===== src/rtl/comp_mult_fifo.sv =====
// Circular FIFO holding operand bundles until the matching result arrives.
// Latency: rdata shows the head combinationally; a push is visible at the head the cycle after.
// Backpressure: none upstream; a push while full is dropped unless a pop happens in the same cycle.
module comp_mult_fifo #(
    parameter int DEPTH = 16,
    parameter int WIDTH = 32
) (
    input  logic                     clk,
    input  logic                     rst,
    input  logic                     clr,
    input  logic                     push,
    input  logic                     pop,
    input  logic [WIDTH-1:0]         wdata,
    output logic [WIDTH-1:0]         rdata,
    output logic                     full,
    output logic                     empty,
    output logic [$clog2(DEPTH):0]   level
);

    localparam int AW = $clog2(DEPTH);

    logic [WIDTH-1:0] mem [DEPTH];
    logic [AW-1:0]    wr_ptr;
    logic [AW-1:0]    rd_ptr;
    logic [AW:0]      cnt;
    logic             push_ok;
    logic             pop_ok;

    // A full queue still accepts a push when a pop frees the head slot in the same cycle.
    assign full    = (cnt == (AW + 1)'(DEPTH));
    assign empty   = (cnt == '0);
    assign pop_ok  = pop & ~empty;
    assign push_ok = push & (~full | pop);
    assign rdata   = mem[rd_ptr];
    assign level   = cnt;

    // Pointers wrap naturally since DEPTH is a power of two; clr acts as a synchronous flush.
    always_ff @(posedge clk or posedge rst) begin
        if (rst) begin
            wr_ptr <= '0;
            rd_ptr <= '0;
            cnt    <= '0;
        end else if (clr) begin
            wr_ptr <= '0;
            rd_ptr <= '0;
            cnt    <= '0;
        end else begin
            if (push_ok) begin
                wr_ptr <= wr_ptr + AW'(1);
            end
            if (pop_ok) begin
                rd_ptr <= rd_ptr + AW'(1);
            end
            case ({push_ok, pop_ok})
                2'b10:   cnt <= cnt + (AW + 1)'(1);
                2'b01:   cnt <= cnt - (AW + 1)'(1);
                default: cnt <= cnt;
            endcase
        end
    end

    // Storage is deliberately left unreset; only the pointers define what is valid.
    always_ff @(posedge clk) begin
        if (push_ok && !clr) begin
            mem[wr_ptr] <= wdata;
        end
    end

endmodule


===== config.mk =====
export PLATFORM = ihp-sg13g2
export DESIGN_NAME = comp_mult_fifo
export DESIGN_NICKNAME = d
export VERILOG_FILES = /design/src/rtl/comp_mult_fifo.sv
export SDC_FILE = /design/constraint.sdc
export NUM_CORES = 1
export LEC_CHECK = 0
export BUFFER_PORTS_ARGS = -buffer_cell sg13g2_buf_2
export CAP_MARGIN = 20
export CORE_UTILIZATION = 45
export DETAILED_ROUTE_END_ITERATION = 10
export PLACE_DENSITY = 0.66
export SETUP_SLACK_MARGIN = 0.1
export SLEW_MARGIN = 20
export SYNTH_ARGS = -nofsm -noshare
export SYNTH_HDL_FRONTEND = slang
export SYNTH_SLANG_ARGS = --single-unit

===== constraint.sdc =====
create_clock -name clk -period 1.4 [get_ports clk]
set_clock_uncertainty 0.15 [all_clocks]
set_input_delay 0.28 -clock clk [delete_from_list [all_inputs] [get_ports clk]]
set_output_delay 0.28 -clock clk [all_outputs]
set_load 0.005 [all_outputs]

; ---- Yosys cells after proc, flatten, opt, wreduce, memory -nomap -nowiden
; Memories as Yosys holds them, arrays and structs flattened.
; Index checks and enable logic that the tools add are counted.
[word_totals]
inputBits = 37
word_cells = 30
memories = 1
out_inout_bits = 39
register_bits = 13
ramBits = 512
[memory_table]
columns = name, words, word_bits, read_ports, rd_clocked_by_memory_dff, write_ports, line
row1 = mem, 16, 32, 1, 0, 1, 22  ; logic [WIDTH-1:0] mem [DEPTH];
[op_classes]
n_reduce_logical = 6
add_sub_neg = 4
eq_ne = 3
muxes = 8
bitwise_logic = 5
[ops]
columns = op, count
row1 = $mux 4, 4
row2 = $pmux 5 s2, 1
row3 = $add 4x1->4 const B, 2
row4 = $add 5x1->5 const B, 1
row5 = $eq 5x5->1 const B, 1
row6 = $logic_not 5->1, 1
row7 = $mux 5, 1
row8 = $sub 5x1->5 const B, 1
row9 = $reduce_bool 2->1, 2
row10 = $reduce_bool 3->1, 1
row11 = $and 1x1->1, 2
row12 = $eq 2x1->1 const B, 1
row13 = $eq 2x2->1 const B, 1
row14 = $mux 1, 2
row15 = $not 1->1, 2
row16 = $logic_and 1x1->1, 1
row17 = $logic_not 1->1, 1
row18 = $or 1x1->1, 1

; ---- Longest topological paths before layout
; Gate-level depths: netlist of the first run.
[logic_depth]
ltp_word = 7
depth_mapped = 8
mapped_depth_nobuf = 4

; ---- Worst setup path before layout of the first run
; No wires, ideal clock.
[synth_timing]
kind = register to output
from = register rd_ptr[0]
to = output rdata[12]
t_required_ps = 970
slack_ps = -56
arrival_ps = 1026
path_stages_with_launch = 7
n_path_buf = 3
path_cell_list = dfrbpq_1 -> buf_2 -> buf_2 -> buf_2 -> mux4_1 -> a22oi_1 -> nand2_1
[synth_between]
elab_chain_cells = 1
[synth_rtl]
columns = element, line
row1 = from (decl), 24  ; logic [AW-1:0] rd_ptr;
row2 = from (signal assigned), 52  ; rd_ptr <= rd_ptr + AW'(1);
row3 = $mem_v2 16x32, n/a
row4 = to (decl), 14  ; output logic [WIDTH-1:0] rdata,
; No other way between the ends.

; ---- Worst setup path in the final report of the first run
[layout_timing]
from = register rd_ptr[0]
to = output rdata[22]
; Same word-level chain as after synthesis.

==> results of run 1 <==
[metal layers]
| metal | global-route usage, % | up-vias |
|---|---|---|
| Metal1 | - | 7622 |
| Metal5 | 0 | - |
| Metal2 | 21.62 | 6812 |
| Metal4 | 0.09902 | 0 |
| Metal3 | 14.89 | 133 |
[power groups by stage]
stage          clock (mW)  combinational [mW]  sequential [mW]
3_5_place_dp            0                3.62             23.1
2_1_floorplan           0                2.67             22.9
6_report             14.8                4.13             22.9
5_1_grt              15.5                4.46             23.1
3_3_place_gp            0                3.57             23.0
4_1_cts              14.9                4.00             22.9
[how the worst max path moves through the flow]
stage / to / slack [ns]
2_1_floorplan: mem[6][11]$_DFFE_PP_ / -0.02
3_3_place_gp: rdata[5] / -0.29
3_5_place_dp: rdata[5] / -0.33
4_1_cts: rdata[30] / -0.51
5_1_grt: rdata[22] / -0.60
6_report: rdata[22] / -0.47
[per-stage QoR]
step / TNS, ns / setup WS (ns) / cells / power, mW
2_1_floorplan: -2.201 / -0.02207 / 2113 / 25.52
3_3_place_gp: -50.23 / -0.2942 / 2308 / 26.61
3_5_place_dp: -61.09 / -0.3307 / 2308 / 26.70
4_1_cts: -51.06 / -0.5135 / 2454 / 41.89
5_1_grt: -85.39 / -0.5982 / 2477 / 43.02
6_report: -33.43 / -0.4672 / 2477 / 41.91
[critical path, stage by stage (launching register included)]
cell and delay [ns]:
dfrbpq_2 0.25, buf_16 0.12, buf_16 0.08, mux4_1 0.21, nor2_1 0.06, nor4_2 0.18
buf_2 0.13, buf_2 0.08
[logic make-up (layout without fill, tap and decap cells)]
group / count (synthesis) / count (layout) / share of synthesized area [%]
other: 1 / 512 / 0.01607
multiplexers: 643 / 643 / 31.91
AO/OA/AOI/OAI: 49 / 49 / 1.155
XOR/XNOR: 6 / 6 / 0.1929
AND/OR/NAND/NOR: 178 / 178 / 3.391
buffers and inverters: 200 / 564 / 6.385
flip-flops: 525 / 525 / 56.95
[cell usage in the layout (no fill, tap or decap), drive strengths merged, types with 4 or more instances in the layout]
cell           n
buf          537
nor3           5
mux2         515
tiehi        512
nand2b         6
xnor2          6
and2           4
nor2b          6
mux4         128
inv            7
a21oi         16
nand2         35
nor4          24
a22oi         29
nor2          83
or3            5
dfrbpq       525
dlygate4sd3   20
[flip-flops by register name, indices dropped and copies added, names as in the netlist]
signal / flops
rd_ptr: 4
wr_ptr: 4
level: 5
mem: 512
[layout make-up]
type / instances / share of cell area [%]
inverter: 7 / 0.06248
sequential: 525 / 42.19
timing repair buffer: 459 / 16.60
tie: 512 / 6.093
multi-input combinational: 876 / 27.80
clock buffer: 98 / 7.253
[timing repair]
item	in CTS	in global routing
hold endpoints to repair	40	7
endpoints found under the setup margin	524	554
hold buffers	16	4
setup buffers	32	19
resized for setup	232	74
pin swaps	42	29
==> run_results.csv, run 1 <==
group,metric,value,unit
route,ant_nets,0,
cells_and_area,area_delta_synth_final,35.05,%
worst_hold_path,min_to,"mem[9][3]$_DFFE_PP_",
setup_path,required,0.97,ns
cells_and_area,fin_area,60990,sq um
synthesis,synth.most_common_cell,"dfrbpq_1",
floorplan,taps,0,
setup_path,ff2ff_setup_slack,-0.12,ns
setup_path,r2r_cells,10,
route,dr_wl_metal4,1018,microns
global_route,grt_pass1_wl,127500,microns
synthesis,syn_area,45160,sq um
setup_path,r2r_start,"level[3]$_DFFE_PP0P_",
route,wl_metal2,45760,microns
route,vias,14570,
synthesis,yosysTopAreaCell,"dfrbpq_1",
cells_and_area,nFillCells,4367,
cells_and_area,regArea,25730,sq um
placement,place_area,52120,sq um
synthesis,synth_top_area_share,56.95,%
synthesis,ys_ff_latch,525,
route,drc,0,
floorplan,die_w,351.8,microns
timing,setup_slack,-0.4672,ns
timing,fin_crit_sh,133.4,%
timing,drv_fanout,1,
pwr,p_leak,3021,nW
floorplan,die_h,351.8,microns
cells_and_area,antenna_cells,0,
route,route.metal3.wl,37990,microns
global_route,antenna_found_initial,0,
timing,holdWs,0.04347,ns
route,drtIter0Drc,558,
synthesis,ys_seq_area_share,56.95,%
cts,cts_tree,"done",
pwr,switching_power,6.709,mW
setup_path,worstReg2RegEnd,"mem[14][5]$_DFFE_PP_",
pwr,clkPwrFrac,35.4,%
route,viasPerCell,5.881,
cts,insertion_delay,0.34,ns
pwr,power_density,687.1,nW/um^2
floorplan,row_count,83,
cells_and_area,utilization,61.45,%
cells_and_area,drive_above_1_share,25.51,%
pwr,swShare,16.01,%
setup_path,cp.arrival,1.44,ns
cts,htree_levels,4,
floorplan,floorplan.initialDensity,45.50,%
synthesis,synth_top_flop_cell,"dfrbpq_1",
setup_path,worstSetupPathType,"flop to output pin",
timing,max_slew.worst_pin.slew,0.2631,ns
timing,finalHoldViolCount,0,
placement,dp_hpwl,60910,microns
pwr,vdd_ir_drop_max,0.01152,V
cts,cts_buffers,83,
global_route,grt_usage,9.009,%
setup_path,crit_fanout,8,
placement,port_buffers,75,
cells_and_area,nets,2501,
route,routed_wl,84770,microns
floorplan,die_area,123800,sq um
timing,setup_violations,531,
floorplan,io_pins,76,
placement,place_congestion,0.4615,
cts,clock_sinks,525,
worst_hold_path,whs_path_depth,2,
cells_and_area,multi_input_area,16950,sq um
setup_path,start_kind,"flop",
synthesis,synth.distinct_cells,33,
synthesis,synth_area_leaders,"dfrbpq_1 57%, mux2_1 17%, mux4_1 11%",
run,cap_violations,0,
outcome,violations,"fanout limit, setup timing",
synthesis,synthTopCellsByCount,"525 x dfrbpq_1, 412 x mux2_1, 128 x mux4_1, 103 x mux2_2, 91 x buf_1",
timing,fmax,535.6,MHz
global_route,grt_max_degree,17,
route,dr.max_layer_used,"Metal4",
pwr,p_int,35.19,mW
worst_hold_path,worstHoldPathType,"primary input to flop",
cts,root_buffer,"buf_16",
synthesis,yosysWarningCount,1,
cts,clk_pin_slew,0.02,ns
pwr,comb_power_share,9.9,%
route,drt-pass1-iter-count,4,
outcome,outcome,"finished with violations",
pwr,pwr-share-seq,54.7,%
setup_path,worst_setup_path_end_kind,"output pin",
timing,slew_viol_final,0,
timing,slew_headroom,89.51,%
timing,fin_crit,1.867,ns
setup_path,critPathLaunch,"rd_ptr[0]$_DFFE_PP0P_",
worst_hold_path,min_from,"wdata[3]",
synthesis,postSynthCellCount,1602,
synthesis,avgSynthCellArea,28.19,sq um
floorplan,core,99240,sq um
global_route,grt_pass1_vias,16320,
global_route,overflow,0,
cts,cts_buffer_depth,3,
route,wl_per_cell,34.22,microns
timing,rsz0062_at_grt,"true",
Power figures use the tool's default switching activity.
==> run 2: changes to the inputs <==
CORE_UTILIZATION = 48   (was 45)
PLACE_DENSITY = 0.65   (was 0.66)
==> run 2 against run 1 <==
Against the previous run:
- the flow still finishes with violations (fanout limit, setup timing)
- via count up 0.21%
- critical path depth is 1 higher
- sequential share of layout area is 0.11 points lower
- count of clock-buffer cells in the layout stayed put
- register-to-register slack gained 0.02 ns
- largest cell class unchanged
- highest routed layer unchanged
==> run_results.csv, run 2 (synthesized netlist as in run 1, its figures left out) <==
group,metric,value,unit
run,cap_violations,0,
timing,fin_crit,1.860,ns
pwr,power_density,684.2,nW/um^2
cts,htree_levels,4,
cells_and_area,final_cell_mix,"518 x dfrbpq_1, 512 x tiehi, 412 x mux2_1, 217 x buf_16, 128 x mux4_1",
floorplan,die_h,341.7,microns
timing,max_slew.worst_pin.slew,0.2183,ns
floorplan,taps,0,
cells_and_area,nFillCells,3861,
timing,fin_crit_sh,132.8,%
cts,cts_buffer_depth,3,
cells_and_area,layout_commonest_cell,"dfrbpq_1",
floorplan,io_pins,76,
cells_and_area,top_register,"mem",
setup_path,worstSetupPathType,"flop to output pin",
placement,dp_slack,-0.3030,ns
cells_and_area,largest_reg_flops,512,
setup_path,slowest_delay,0.25,ns
floorplan,row_count,80,
placement,place_area,52100,sq um
global_route,grt_pass1_wl,125800,microns
placement,place_congestion,0.4551,
floorplan,die_area,116800,sq um
cts,cts_tree,"done",
route,wl_per_cell,33.82,microns
setup_path,worst_setup_path_end_kind,"output pin",
outcome,outcome,"finished with violations",
cells_and_area,utilization,66.02,%
timing,holdWs,0.06290,ns
floorplan,core,92610,sq um
setup_path,worstReg2RegEnd,"mem[14][15]$_DFFE_PP_",
global_route,grt_usage,9.396,%
timing,setup_violations,417,
outcome,violations,"fanout limit, setup timing",
setup_path,worstPathCellList,"buf_16, buf_16, buf_16, buf_1, mux4_1, a22oi_1, nand2_2, buf_2",
cells_and_area,fin_area,61140,sq um
cts,clk_pin_slew,0.02,ns
placement,dp.cells,2303,
placement,dp_hpwl,60740,microns
setup_path,r2r_start,"level[1]$_DFFE_PP0P_",
placement,port_buffers,75,
cts,clock_sinks,525,
setup_path,critPathLaunch,"rd_ptr[0]$_DFFE_PP0P_",
setup_path,cp.arrival,1.43,ns
setup_path,required,0.97,ns
route,viasPerCell,5.823,
route,routed_wl,84790,microns
global_route,grt_max_degree,17,
cells_and_area,drive_above_1_share,24.85,%
setup_path,crit_fanout,7,
timing,slew_viol_final,0,
cells_and_area,antenna_cells,0,
global_route,antenna_found_initial,0,
cts,root_buffer,"buf_16",
setup_path,critical_path.endpoint,"rdata[27]",
cells_and_area,nets,2531,
pwr,vdd_ir_drop_max,0.01144,V
timing,setup_slack,-0.4598,ns
timing,fmax,537.7,MHz
pwr,finalPower,41.84,mW
route,ant_nets,0,
timing,drv_fanout,1,
setup_path,start_kind,"flop",
pwr,p_leak,2598,nW
timing,rsz0062_at_grt,"true",
cts,insertion_delay,0.34,ns
floorplan,floorplan.initialDensity,48.76,%
global_route,grt_pass1_vias,16160,
worst_hold_path,worstHoldPathType,"primary input to flop",
setup_path,r2r_cells,10,
route,vias,14600,
route,drt-pass1-iter-count,4,
timing,slew_headroom,91.29,%
setup_path,timing.critical_path.mode_cell,"buf_16",
route,drc,0,
cts,cts_buffers,83,
setup_path,cp_slowest_cell,"mux4_1",
global_route,overflow,0,
cells_and_area,area_delta_synth_final,35.39,%
route,drtIter0Drc,520,
timing,tns,-24.47,ns
timing,finalHoldViolCount,0,
setup_path,ff2ff_setup_slack,-0.10,ns
floorplan,die_w,341.7,microns
cells_and_area,fin_cells,2507,
run 2: cell types whose count changed in the layout (fill, tap and decap cells not counted), sizes merged:
cell | previous run | this run
buf | 537 | 560
dlygate4sd3 | 20 | 27
run 2: worst max-delay path, delay by kind of cell (launching register included):
family | cells | cell delay [ns]
flip-flops | 1 | 0.21
AO/OA/AOI/OAI | 1 | 0.10
AND/OR/NAND/NOR | 1 | 0.11
buffers and inverters | 5 | 0.43
multiplexers | 1 | 0.25
run 2: worst min path at each step:
stage | startpoint | end | cells after the start
detailed placement | mem[0][20]$_DFFE_PP_ | mem[0][20]$_DFFE_PP_ | 1
global route | wdata[31] | mem[3][31]$_DFFE_PP_ | 2
finish | wdata[31] | mem[6][31]$_DFFE_PP_ | 2
floorplan | mem[13][10]$_DFFE_PP_ | mem[13][10]$_DFFE_PP_ | 1
CTS | wdata[14] | mem[13][14]$_DFFE_PP_ | 2
global placement | mem[10][31]$_DFFE_PP_ | mem[10][31]$_DFFE_PP_ | 1
run 2: cell type report:
| class | instances | area [sq um] | share of cell area [%] |
|---|---|---|---|
| timing repair buffer | 489 | 10320 | 16.88 |
| inverter | 7 | 38.10 | 0.06232 |
| tie | 512 | 3716 | 6.078 |
| sequential | 525 | 25730 | 42.09 |
| clock buffer | 98 | 4424 | 7.235 |
| multi-input combinational | 876 | 16910 | 27.66 |
run 2: routing by layer:
metal | routed length (microns) | global-route usage (%) | vias up
Metal1 | - | - | 7686
Metal2 | 46430 | 22.87 | 6795
Metal3 | 37570 | 15.38 | 117
Metal4 | 799 | 0 | 0
Metal5 | 0 | 0 | -
run 2: timing repair:
item                                   CTS  global route
pin swaps                               46            46
hold buffers                            23             4
setup endpoints to repair              475           553
setup buffers                           49            30
gates resized for setup                170           118
endpoints found under the hold margin   55            17
run 2: where the power goes:
part           switching (mW)  internal, mW
clock                    4.73          10.1
combinational            1.39          2.68
sequential              0.564          22.4
==> run 3: changes to the inputs <==
SKIP_LAST_GASP = 1   (was not set)
==> run 3 against run 2 <==
Against the previous run:
- the flow still finishes with violations (fanout limit, setup timing)
- final area increased by 0.12%
- global-route usage is essentially flat
- count of clock-buffer cells in the layout stayed put
- cell count is essentially flat
- register-to-register slack barely moved
- sequential share of layout area hardly changed
- first-iteration DRC count shrank 0.58%
- routed wire length down 0.24%
- power about the same
- critical path type unchanged
- largest power group unchanged
==> run_results.csv, run 3 (synthesized netlist as in run 1, its figures left out) <==
group,metric,value,unit
floorplan,die_area,116800,sq um
cells_and_area,nets,2532,
timing,fin_crit_sh,133.1,%
route,vias,14540,
timing,finalHoldViolCount,0,
pwr,p_leak,2596,nW
cells_and_area,largest_reg_flops,512,
floorplan,die_h,341.7,microns
cts,cts_buffers,83,
cts,clk_pin_slew,0.02,ns
cells_and_area,top_register,"mem",
timing,slew_headroom,91.50,%
route,drtIter0Drc,517,
cells_and_area,drive_above_1_share,24.76,%
setup_path,r2r_cells,10,
timing,fmax,536.5,MHz
setup_path,required,0.97,ns
placement,dp_hpwl,60740,microns
cts,root_buffer,"buf_16",
timing,drv_fanout,1,
placement,place_congestion,0.4551,
timing,rsz0062_at_grt,"true",
setup_path,start_kind,"flop",
cells_and_area,regArea,25730,sq um
cells_and_area,area_delta_synth_final,35.55,%
placement,dp.cells,2303,
setup_path,crit_fanout,7,
cells_and_area,fin_cells,2508,
cells_and_area,nFillCells,3852,
placement,dp_slack,-0.3030,ns
floorplan,floorplan.initialDensity,48.76,%
placement,port_buffers,75,
outcome,violations,"fanout limit, setup timing",
cells_and_area,final_cell_mix,"518 x dfrbpq_1, 512 x tiehi, 412 x mux2_1, 219 x buf_16, 128 x mux4_1",
global_route,grt_pass1_vias,16150,
worst_hold_path,worstHoldPathType,"primary input to flop",
global_route,antenna_found_initial,0,
floorplan,die_w,341.7,microns
route,wl_per_cell,33.73,microns
cts,cts_tree,"done",
cts,cts_buffer_depth,3,
timing,slew_viol_final,0,
timing,max_slew.worst_pin.slew,0.2132,ns
setup_path,cp.arrival,1.43,ns
timing,setup_violations,422,
cts,insertion_delay,0.34,ns
cells_and_area,multi_input_area,16900,sq um
pwr,power_density,682.9,nW/um^2
floorplan,core,92610,sq um
floorplan,io_pins,76,
route,route.metal3.wl,37600,microns
route,routed_wl,84590,microns
floorplan,taps,0,
route,dr_wl_metal4,541,microns
timing,setup_slack,-0.4639,ns
cts,clock_sinks,525,
route,drt-pass1-iter-count,4,
floorplan,row_count,80,
cts,htree_levels,4,
global_route,overflow,0,
global_route,grt_pass1_wl,125700,microns
route,ant_nets,0,
run,cap_violations,0,
setup_path,worstSetupPathType,"flop to output pin",
worst_hold_path,whs_path_depth,2,
global_route,grt_max_degree,17,
route,viasPerCell,5.797,
pwr,vdd_ir_drop_max,0.01616,V
setup_path,worst_setup_path_end_kind,"output pin",
timing,holdWs,0.07100,ns
route,drc,0,
outcome,outcome,"finished with violations",
global_route,grt_usage,9.393,%
route,wl_metal2,46450,microns
cells_and_area,antenna_cells,0,
cells_and_area,layout_commonest_cell,"dfrbpq_1",
timing,fin_crit,1.864,ns
-- run 3: cell count changes in the layout (fill, tap and decap cells not counted) --
cell     change
buf_2        -1
nor2_2       -2
nor2_1       +2
buf_16       +2
nor2b_1      +1
nor2b_2      -1
-- run 3: layout make-up --
type,instances,share of cell area [%]
flip-flops and latches,525,42.04
tie cells,512,6.070
inverters,7,0.06225
multi-input cells,876,27.61
clock buffers,98,7.226
repair buffers,490,16.99
-- run 3: routing by layer --
metal   GRT usage (%)  share of wire (%)
Metal2          22.84                 55
Metal3          15.39                 44
Metal4              0               0.64
Metal5              0                  0
-- run 3: path summary, 6_finish.rpt --
| path | start | endpoint | slack [ns] |
|---|---|---|---|
| setup / recovery | rd_ptr[0]$_DFFE_PP0P_ | rdata[27] | -0.46 |
| setup reg to reg | level[1]$_DFFE_PP0P_ | mem[0][13]$_DFFE_PP_ | -0.11 |
| max in group asynchronous | rst | rd_ptr[0]$_DFFE_PP0P_ | 0.74 |
| hold / removal | wdata[14] | mem[8][14]$_DFFE_PP_ | 0.07 |
| min in group asynchronous | rst | level[4]$_DFFE_PP0P_ | 0.12 |
| hold reg to reg | mem[9][26]$_DFFE_PP_ | mem[9][26]$_DFFE_PP_ | 0.16 |
-- run 3: report_power, final --
part | switching [mW] | internal [mW]
sequential | 0.559 | 22.4
clock | 4.71 | 10.1
combinational | 1.39 | 2.67
-- run 3: critical path: stages, from the launching register on --
cell	delay (ns)
dfrbpq_2	0.21
buf_16	0.10
buf_16	0.07
buf_16	0.07
buf_1	0.09
mux4_1	0.25
a22oi_1	0.10
nand2_2	0.11
buf_2	0.11
-- run 3: repair_timing --
action,4_1_cts,5_1_grt
hold buffers,23,4
setup buffers,49,31
pin swaps,44,48
gates resized for setup,159,125
endpoints found under the hold margin,55,17
setup endpoints to repair,475,553
-- run 3: through the flow --
step / utilization [%] / power (mW) / TNS [ns] / area (sq um)
after floorplan: - / 25.52 / -2.201 / 49820
after global placement: 56.25 / 26.57 / -31.56 / 52100
after detailed placement: 56.25 / 26.67 / -31.91 / 52100
after CTS: 63.83 / 41.81 / -34.92 / 59110
after global routing: 66.10 / 42.91 / -70.10 / 61210
final: 66.10 / 41.80 / -26.29 / 61210
